===== src/rtl/controladora_entradas.sv =====
// -----------------------------------------------------------------------------
// controladora_entradas
//
// Input front-end for the lighting controller FSM. It turns a bouncy raw
// push-button, a raw presence sensor and the controller's own `enable` output
// into the controller's command inputs.
//
// Ports:
//   clk       in   clock, every flop on the rising edge
//   rst       in   asynchronous active-high reset
//   btn_i     in   raw push-button, active-high, bouncy
//   sensor_i  in   raw presence sensor, active-high
//   enable    in   from the controller; arms the inactivity timer
//   a         out  one-cycle pulse: long press (mode toggle)
//   b         out  one-cycle pulse: short press (manual toggle)
//   c         out  one-cycle pulse: inactivity timeout
//   d         out  registered presence level
//
// Build option:
//   CONTROLADORA_ENTRADAS_SYNC_EN  when defined, btn_i and sensor_i each pass
//   through a 2-flop synchronizer ahead of the sampling register, making the
//   input-to-sample latency 3 cycles instead of 1. Everything downstream of
//   the sampling register is identical in both builds.
// -----------------------------------------------------------------------------
module controladora_entradas #(
    parameter int DEBOUNCE_CYC = 16,
    parameter int LONG_CYC     = 1000,
    parameter int TIMEOUT_CYC  = 5000
) (
    input  logic clk,
    input  logic rst,
    input  logic btn_i,
    input  logic sensor_i,
    input  logic enable,
    output logic a,
    output logic b,
    output logic c,
    output logic d
);

    localparam int DB_W   = $clog2(DEBOUNCE_CYC + 1);
    localparam int HOLD_W = $clog2(LONG_CYC + 1);
    localparam int TO_W   = $clog2(TIMEOUT_CYC + 1);

    localparam logic [DB_W-1:0]   DB_LAST   = DB_W'(DEBOUNCE_CYC - 1);
    localparam logic [HOLD_W-1:0] HOLD_LAST = HOLD_W'(LONG_CYC - 1);
    localparam logic [TO_W-1:0]   TO_LAST   = TO_W'(TIMEOUT_CYC - 1);

    typedef enum logic [1:0] {
        IDLE      = 2'b00,
        PRESSED   = 2'b01,
        LONG_HELD = 2'b10
    } press_state_t;

    logic               btn_pre_s;
    logic               sensor_pre_s;
    logic               btn_s;
    logic               sensor_s;
    logic               btn_db_r;
    logic [DB_W-1:0]    db_cnt_r;
    logic [HOLD_W-1:0]  hold_cnt_r;
    logic [TO_W-1:0]    to_cnt_r;
    press_state_t       state_r;

`ifdef CONTROLADORA_ENTRADAS_SYNC_EN
    logic [1:0] btn_sync_r;
    logic [1:0] sensor_sync_r;

    // Two-flop synchronizers for the asynchronous board inputs
    always_ff @(posedge clk or posedge rst) begin
        if (rst) begin
            btn_sync_r    <= 2'b00;
            sensor_sync_r <= 2'b00;
        end else begin
            btn_sync_r    <= {btn_sync_r[0], btn_i};
            sensor_sync_r <= {sensor_sync_r[0], sensor_i};
        end
    end

    assign btn_pre_s    = btn_sync_r[1];
    assign sensor_pre_s = sensor_sync_r[1];
`else
    assign btn_pre_s    = btn_i;
    assign sensor_pre_s = sensor_i;
`endif

    // Sampling register: the single point every downstream count refers to
    always_ff @(posedge clk or posedge rst) begin
        if (rst) begin
            btn_s    <= 1'b0;
            sensor_s <= 1'b0;
        end else begin
            btn_s    <= btn_pre_s;
            sensor_s <= sensor_pre_s;
        end
    end

    // Debounce: the level must disagree for DEBOUNCE_CYC consecutive cycles
    // before it is accepted; any agreement restarts the count.
    always_ff @(posedge clk or posedge rst) begin
        if (rst) begin
            btn_db_r <= 1'b0;
            db_cnt_r <= {DB_W{1'b0}};
        end else if (btn_s != btn_db_r) begin
            if (db_cnt_r == DB_LAST) begin
                btn_db_r <= btn_s;
                db_cnt_r <= {DB_W{1'b0}};
            end else begin
                db_cnt_r <= db_cnt_r + DB_W'(1);
            end
        end else begin
            db_cnt_r <= {DB_W{1'b0}};
        end
    end

    // Press classifier: each press yields exactly one of a (long) or b (short)
    always_ff @(posedge clk or posedge rst) begin
        if (rst) begin
            state_r    <= IDLE;
            hold_cnt_r <= {HOLD_W{1'b0}};
            a          <= 1'b0;
            b          <= 1'b0;
        end else begin
            a <= 1'b0;
            b <= 1'b0;
            case (state_r)
                IDLE: begin
                    if (btn_db_r) begin
                        state_r    <= PRESSED;
                        hold_cnt_r <= {HOLD_W{1'b0}};
                    end else begin
                        state_r <= IDLE;
                    end
                end
                PRESSED: begin
                    if (!btn_db_r) begin
                        state_r <= IDLE;
                        b       <= 1'b1;
                    end else if (hold_cnt_r == HOLD_LAST) begin
                        // The long pulse is issued once on entry; LONG_HELD
                        // then just waits for release.
                        state_r <= LONG_HELD;
                        a       <= 1'b1;
                    end else begin
                        hold_cnt_r <= hold_cnt_r + HOLD_W'(1);
                    end
                end
                LONG_HELD: begin
                    if (!btn_db_r) begin
                        state_r <= IDLE;
                    end else begin
                        state_r <= LONG_HELD;
                    end
                end
                default: begin
                    state_r    <= IDLE;
                    hold_cnt_r <= {HOLD_W{1'b0}};
                end
            endcase
        end
    end

    // Presence level straight from the sampled sensor; it is level-stable
    always_ff @(posedge clk or posedge rst) begin
        if (rst) begin
            d <= 1'b0;
        end else begin
            d <= sensor_s;
        end
    end

    // Inactivity timer: presence or a disarmed controller takes priority over
    // expiry, so neither can coincide with a c pulse.
    always_ff @(posedge clk or posedge rst) begin
        if (rst) begin
            to_cnt_r <= {TO_W{1'b0}};
            c        <= 1'b0;
        end else begin
            c <= 1'b0;
            if (!enable || sensor_s) begin
                to_cnt_r <= {TO_W{1'b0}};
            end else if (to_cnt_r == TO_LAST) begin
                to_cnt_r <= {TO_W{1'b0}};
                c        <= 1'b1;
            end else begin
                to_cnt_r <= to_cnt_r + TO_W'(1);
            end
        end
    end

endmodule


===== config.mk =====
export PLATFORM = asap7
export DESIGN_NAME = controladora_entradas
export DESIGN_NICKNAME = d
export VERILOG_FILES = /design/src/rtl/controladora_entradas.sv
export SDC_FILE = /design/constraint.sdc
export NUM_CORES = 1
export LEC_CHECK = 0
export BUFFER_PORTS_ARGS = -buffer_cell BUFx2_ASAP7_75t_R
export CORE_ASPECT_RATIO = 1.25
export CORE_MARGIN = 2
export CORE_UTILIZATION = 25
export CORNER = BC
export DETAILED_ROUTE_END_ITERATION = 10
export REMOVE_ABC_BUFFERS = 1
export SLEW_MARGIN = 15
export SYNTH_ARGS = -nofsm -noshare
export SYNTH_HDL_FRONTEND = slang
export SYNTH_SLANG_ARGS = --single-unit

===== constraint.sdc =====
# times in ps, capacitances in fF
create_clock -name clk -period 570 [get_ports clk]
set_input_delay 85.5 -clock clk [delete_from_list [all_inputs] [get_ports clk]]
set_output_delay 85.5 -clock clk [all_outputs]
set_load 1 [all_outputs]

==> results of run 1 <==
report_power, final:
| part | internal, mW | total, mW | switching, mW |
|---|---|---|---|
| logic | 0.00284 | 0.00893 | 0.00608 |
| clock network | 0.0244 | 0.0604 | 0.0361 |
| registers | 0.0575 | 0.0592 | 0.00174 |
kinds of logic (layout without fill, tap and decap cells):
group / count (synthesis) / count (layout) / share of synthesized area [%]
AO/OA/AOI/OAI: 26 / 26 / 10.4
XOR/XNOR: 5 / 5 / 2.98
buffers and inverters: 29 / 37 / 5.64
flip-flops: 37 / 37 / 52.2
other: 1 / 37 / 0.163
AND/OR/NAND/NOR: 83 / 83 / 28.7
worst register-to-register path, stage delays in order, from the launching register on:
cell and delay (ps):
DFFASRHQNx1 56, OR5x1 49, OR5x1 46, OR3x1 27, XOR2x2 26, AND2x4 13
final timing paths:
path	start	endpoint	slack (ps)	cells past startpoint
setup reg to reg	to_cnt_r[0]$_DFF_PP0_	to_cnt_r[12]$_DFF_PP0_	342	5
hold reg to reg	btn_s$_DFF_PP0_	btn_db_r$_DFFE_PP0P_	42	1
min in group asynchronous	rst	d$_DFF_PP0_	99	2
setup / recovery	to_cnt_r[0]$_DFF_PP0_	to_cnt_r[12]$_DFF_PP0_	342	5
hold / removal	btn_i	btn_s$_DFF_PP0_	41	1
max in group asynchronous	rst	hold_cnt_r[0]$_DFFE_PP0P_	438	2
layer usage:
layer	routed length [um]	up-vias
M7	0	-
M6	0	0
M5	8	0
M4	29	10
M3	212	57
M2	162	953
M1	-	653
state kept, by name, summed over array words and instances (netlist names):
signal,count
a,1
b,1
btn_db_r,1
btn_s,1
c,1
d,1
db_cnt_r,5
hold_cnt_r,10
sensor_s,1
state_r,2
to_cnt_r,13
synth_stat cells:
cell	count
TIEHIx1	1
AND4x1	6
XNOR2x2	2
AOI21x1	4
OA21x2	5
NAND2x1	22
AND2x4	1
OR4x1	8
AND3x1	14
OR5x1	3
AND2x2	4
BUFx3	1
OR3x1	8
NOR2x1	9
OA211x2	1
INVx1	21
BUFx2	7
DFFASRHQNx1	37
XOR2x2	3
OAI21x1	6
OR2x2	6
OAI22x1	2
AND5x1	1
AO21x1	8
NOR3x1	1
layout make-up:
| type | instances | area share, % |
|---|---|---|
| tie | 37 | 5.11 |
| sequential | 37 | 44.3 |
| inverter | 21 | 2.90 |
| timing repair buffer | 8 | 1.84 |
| multi-input combinational | 114 | 35.7 |
| clock buffer | 5 | 1.61 |
| tap | 84 | 7.74 |
| clock inverter | 3 | 0.783 |
==> flow_summary.ini, run 1 <==
[die]
die_area_um2 = 207
rows = 42
die_h_um = 15.6
initial_core_util_pct = 25.8
core-area_um2 = 104
io_pins = 9
die_w_um = 13.3

[timing]
final.setup.worst_slack_ps = 342
setup_viol = 0
final_hold_viol_count = 0
fin_crit_sh_pct = 40.0
max_freq_mhz = 4390
setup-tns-final_ps = 0
post-route-min-period_ps = 228
skew_ps = 2.55
relSlewSlack_pct = 30.4
whs_ps = 40.8
rsz0062_at_grt = false
maxSlewViolCount = 0
worst_slew_pin_slew_ps = 223

[logic_synthesis]
syn_inst = 181
netlist_area_um2 = 26.9
yosysWarnings = 1
synth_top_cell_by_area = DFFASRHQNx1
synth-seq-cells = 37
ys_seq_area_share_pct = 52.2
yosysUniqueCellTypes = 25
avgSynthCellArea_um2 = 0.149
synth_area_leaders = DFFASRHQNx1, NAND2x1, AND3x1
synth.top_cell.area_share_pct = 52.2

[drt]
vias = 1673
wl_um = 412
wl_per_cell_um = 1.33
avgViaCountPerCell = 5.41
drt_first_pass_iters = 2
drt_iter0_markers = 17
drcViolationCount = 0
final_antenna_net_count = 0

[worst_setup_path]
critPathTopFamily = simple AND/OR/NAND/NOR gates
crit_buf_inv = 0
worstSetupStartpointType = register
required_ps = 600
end_kind = register
cp_slowest_stage_delay_ps = 56
path_cells = OR5x1 > OR5x1 > OR3x1 > XOR2x2 > AND2x4
crit_type = reg -> reg
path_max_fanout = 6
crit_top_cell = OR5x1
cp_slowest_cell = DFFASRHQNx1
worstPathArrival_ps = 258

[clock_network]
clk_latency_ps = 42
postCtsResizedCells = 0
cts_setup_buffers = 0
clk_pin_slew_ps = 18
clockRootBuffer = BUFx4
cts_sinks = 37
clockBufferDepth = 2
cts_buffers = 5
cts.hold.buffers_added = 0
htree_num_levels = 2
cts_tree = done

[grt]
grt_max_degree = 38
track_usage_pct = 2.54
grt_pass1_vias = 1609
grt_pass1_wl_um = 714
m4_usage_pct = 1.08
grt_overflow = 0
grt.m3_usage_pct = 5.26
top_usage_layer = M2
grtUsagem2_pct = 5.38

[finish]
drive_gt1_share_pct = 16.9
stdcell_count = 309
final_net_count = 229
num-fill-cells = 496
final_cell_mix = DFFASRHQNx1, TIEHIx1, NAND2x1
post-route-util_pct = 30.4
ff_latch_area_um2 = 14.0
synthToLayoutAreaGrowth_pct = 17.7
final_area_um2 = 31.7
n_antenna_cell = 0
multi_input_area_um2 = 11.3

[place]
portBuffers = 8
placed_area_um2 = 30.9
pre_cts_ws_ps = 345
dp_hpwl_um = 304
place.gp.congestion = 0.493
dpl.cell_count = 301

[status]
status = finished clean

[worst_hold_path]
hp-class = in -> reg

[run]
max_cap_viol_count = 0

[pwr]
power_leakage_nw = 13.0
p_per_area_nw_per_um2 = 4060
irDropWorstVdd_v = 0.00135
finalPower_mw = 0.129
No activity file was read; power rests on OpenSTA's default activity.
==> run 2: changes to the inputs <==
Clock period 570 ps to 240 ps, I/O delays scaled along.
==> run 2 against run 1 <==
Net effect:
- sequential share of layout area fell by 0.88 points
- critical path depth did not move
- maximum frequency rose by 6.0%
- cell area rose by 2.0%
- critical path type unchanged
- critical endpoint unchanged
- largest cell class unchanged
==> flow_summary.ini, run 2 (synthesis results as in run 1) <==
[worst_setup_path]
path_max_fanout = 5
cp_slowest_stage_delay_ps = 56
cp-startpoint = to_cnt_r[0]$_DFF_PP0_
crit_type = reg -> reg
crit_buf_inv = 0
end_kind = register
path_cells = OR5x1 > OR5x1 > OR3x1 > XOR2x2 > AND2x4
crit_top_cell = OR5x1
worstSetupStartpointType = register
timing.rr.start = to_cnt_r[0]$_DFF_PP0_
critPathTopFamily = simple AND/OR/NAND/NOR gates
required_ps = 269
cp_slowest_cell = DFFASRHQNx1
worstPathArrival_ps = 244

[clock_network]
clk_latency_ps = 42
postCtsResizedCells = 0
cts_buffers = 5
htree_num_levels = 2
clockBufferDepth = 2
clockRootBuffer = BUFx4
clk_pin_slew_ps = 18
cts_tree = done
cts_sinks = 37

[die]
die_w_um = 13.3
die_h_um = 15.6
rows = 42
io_pins = 9
initial_core_util_pct = 25.8
die_area_um2 = 207
core-area_um2 = 104

[worst_hold_path]
hp-class = in -> reg
holdCritStartpoint = sensor_i

[pwr]
finalPower_mw = 0.319
p_per_area_nw_per_um2 = 9870
power_leakage_nw = 13.8
irDropWorstVdd_v = 0.00459

[finish]
n_antenna_cell = 0
post-route-util_pct = 31.0
ff_latch_area_um2 = 14.0
final_net_count = 235
reg_top3 = to_cnt_r (13), hold_cnt_r (10), db_cnt_r (5)
multi_input_area_um2 = 11.3
largest_register = to_cnt_r
final_cell_mix = DFFASRHQNx1, TIEHIx1, NAND2x1
num-fill-cells = 499
synthToLayoutAreaGrowth_pct = 20.1
largest_reg_flops = 13
drive_gt1_share_pct = 19.0

[drt]
wl_m2_um = 178
drt_iter0_markers = 26
wl_um = 423
wl_m4_um = 21
drt_first_pass_iters = 2
vias = 1696
wl_m3_um = 215
drcViolationCount = 0
final_antenna_net_count = 0
wl_per_cell_um = 1.34
avgViaCountPerCell = 5.38

[place]
pre_cts_ws_ps = 28.2
place.gp.congestion = 0.503
portBuffers = 8
dp_hpwl_um = 316

[timing]
fin_crit_sh_pct = 89.6
rsz0062_at_grt = false
final.setup.worst_slack_ps = 25.0
worst_slew_pin_slew_ps = 56.5
setup-tns-final_ps = 0
max_freq_mhz = 4650
maxSlewViolCount = 0
setup_viol = 0
post-route-min-period_ps = 215
final_hold_viol_count = 0
relSlewSlack_pct = 82.3
whs_ps = 3.22
skew_ps = 2.56

[grt]
grt_pass1_vias = 1617
grt_max_degree = 38
grt_overflow = 0
grt_pass1_wl_um = 733
track_usage_pct = 2.61

[run]
max_cap_viol_count = 0

[status]
status = finished clean
-- run 2: what timing repair did --
action                                  in CTS  in global routing
endpoints found under the hold margin        2                  0
hold buffers                                 2                  0
setup buffers                                0                  0
endpoints found under the setup margin       0                  0
-- run 2: worst paths after layout --
| kind | slack, ps | cells after the start | endpoint |
|---|---|---|---|
| max in group asynchronous | 213 | 3 | hold_cnt_r[1]$_DFFE_PP0P_ |
| min in group asynchronous | 12 | 3 | to_cnt_r[6]$_DFF_PP0_ |
| max reg2reg | 25 | 5 | to_cnt_r[12]$_DFF_PP0_ |
| min | 3 | 2 | sensor_s$_DFF_PP0_ |
| max | 25 | 5 | to_cnt_r[12]$_DFF_PP0_ |
| min reg2reg | 41 | 1 | btn_db_r$_DFFE_PP0P_ |
-- run 2: cell type report --
cell class / instances / area share (%)
Clock buffer: 6 / 2.12
Clock inverter: 2 / 0.497
Inverter: 21 / 2.84
Multi-Input combinational cell: 114 / 35.0
Sequential cell: 37 / 43.4
Tap cell: 84 / 7.58
Tie cell: 37 / 5.01
Timing Repair Buffer: 14 / 3.52
-- run 2: routing by layer --
layer  GRT usage, %  vias to the layer above  part of all wire, %
M1                -                      665                    -
M2             5.66                      969                   42
M3             5.24                       52                   51
M4             1.11                       10                  5.0
M5            0.654                        0                  1.9
M6                0                        0                    0
M7                0                        -                    0
-- run 2: per-stage QoR --
stage | cell area [um2] | instances
floorplan | 27.9 | 209
global placement | 31.3 | 305
detailed placement | 31.3 | 305
CTS | 32.3 | 315
global route | 32.3 | 315
finish | 32.3 | 315
-- run 2: report_power, final --
| group | switching [mW] | leakage [nW] | internal, mW |
|---|---|---|---|
| Combinational | 0.0148 | 9.37 | 0.00807 |
| Sequential | 0.00410 | 3.77 | 0.137 |
| Clock | 0.0818 | 0.647 | 0.0733 |
==> run 3: changes to the inputs <==
Settings changed: PLACE_DENSITY set to 0.54.
==> run 3 against run 2 <==
Net effect:
- flip-flop and latch count unchanged
- clock skew is 0.23 ps lower
- cell area unchanged
- setup slack better by 6.2 ps
- via count is 0.35% higher
- critical path depth unchanged
- register-to-register slack improved by 6 ps
- maximum frequency grew 3.0%
- combinational power increased by 3%
- total power grew 0.82%
- critical path type unchanged
==> flow_summary.ini, run 3 (synthesis results as in run 1) <==
[worst_setup_path]
worstPathArrival_ps = 239
worstSetupStartpointType = register
required_ps = 270
path_max_fanout = 4
worst-r2r-cell-count = 5
crit_type = reg -> reg
end_kind = register

[timing]
max_freq_mhz = 4790
setup-tns-final_ps = 0
setup_viol = 0
post-route-min-period_ps = 209
skew_ps = 2.32
worst_slew_pin_slew_ps = 95.7
fin_crit_sh_pct = 87.0
rsz0062_at_grt = false
maxSlewViolCount = 0
final_hold_viol_count = 0
relSlewSlack_pct = 70.1
final.setup.worst_slack_ps = 31.1

[pwr]
irDropWorstVdd_v = 0.00409
finalPower_mw = 0.321
power_leakage_nw = 13.8
p_per_area_nw_per_um2 = 9950

[die]
initial_core_util_pct = 25.8
die_w_um = 13.3
core-area_um2 = 104
die_area_um2 = 207
rows = 42
io_pins = 9
die_h_um = 15.6

[worst_hold_path]
hold_depth = 2
hp-class = in -> reg

[drt]
drcViolationCount = 0
avgViaCountPerCell = 5.40
wl_per_cell_um = 1.39
drt_first_pass_iters = 2
wl_um = 439
vias = 1702
drt_iter0_markers = 65
final_antenna_net_count = 0

[grt]
grt_pass1_wl_um = 763
grt_max_degree = 38
grt_overflow = 0
track_usage_pct = 2.75
grt_pass1_vias = 1647

[finish]
reg_top3 = to_cnt_r (13), hold_cnt_r (10), db_cnt_r (5)
final_cell_mix = DFFASRHQNx1, TIEHIx1, NAND2x1
num-fill-cells = 507
final_net_count = 236
stdcell_count = 315
synthToLayoutAreaGrowth_pct = 20.1
n_antenna_cell = 0
drive_gt1_share_pct = 19.0
ff_latch_area_um2 = 14.0
largest_reg_flops = 13
final_area_um2 = 32.3
largest_register = to_cnt_r
multi_input_area_um2 = 11.3

[clock_network]
clockBufferDepth = 2
cts_sinks = 37
clk_pin_slew_ps = 17
cts_buffers = 5
postCtsResizedCells = 0
htree_num_levels = 2
cts_setup_buffers = 0
clockRootBuffer = BUFx4
cts.hold.buffers_added = 2
cts_tree = done
clk_latency_ps = 42

[place]
placed_area_um2 = 31.3
pre_cts_ws_ps = 32.2
portBuffers = 8
dpl.cell_count = 306
place.gp.congestion = 0.490
dp_hpwl_um = 319

[run]
max_cap_viol_count = 0

[status]
status = finished clean
[run 3: cell count changes in the layout (fill, tap and decap cells not counted), sizes merged]
cell and change:
INV -1, BUF +1
[run 3: through the flow]
| step | hold WS [ps] | utilization (%) |
|---|---|---|
| 3_5_place_dp | 37.2 | 30.1 |
| 2_1_floorplan | 26.0 | - |
| 5_1_grt | 1.16 | 31.0 |
| 4_1_cts | 2.75 | 31.0 |
| 3_3_place_gp | 37.1 | 30.1 |
| 6_report | 3.21 | 31.0 |
[run 3: layer usage]
layer / GRT usage, % / wire length, um / up-vias
M5: 0.789 / 8 / 0
M2: 5.99 / 177 / 982
M3: 5.51 / 230 / 45
M1: - / - / 666
M4: 1.06 / 22 / 9
M7: 0 / 0 / -
M6: 0 / 0 / 0
[run 3: cell type report]
type,count,share of cell area (%)
clock buffers,6,2.30
multi-input cells,114,35.0
tie cells,37,5.01
well taps,84,7.58
flip-flops and latches,37,43.4
inverters,21,2.84
clock inverters,1,0.226
repair buffers,15,3.61
[run 3: worst paths after layout]
check	endpoint	slack [ps]	startpoint
worst min-delay path	btn_s$_DFF_PP0_	3	btn_i
worst max-delay path	to_cnt_r[12]$_DFF_PP0_	31	to_cnt_r[1]$_DFF_PP0_
worst min register to register	btn_db_r$_DFFE_PP0P_	41	btn_s$_DFF_PP0_
worst max register to register	to_cnt_r[12]$_DFF_PP0_	31	to_cnt_r[1]$_DFF_PP0_
min in group asynchronous	to_cnt_r[12]$_DFF_PP0_	15	rst
max in group asynchronous	hold_cnt_r[4]$_DFFE_PP0P_	195	rst
[run 3: critical path, cell delays in order (launching register included)]
cell and delay (ps):
DFFASRHQNx1 52, OR5x1 37, OR5x1 43, OR3x1 27
XOR2x2 26, AND2x4 13
[run 3: report_power, final]
part	switching [mW]	internal [mW]
logic	0.0154	0.00814
registers	0.00372	0.137
clock network	0.0773	0.0801
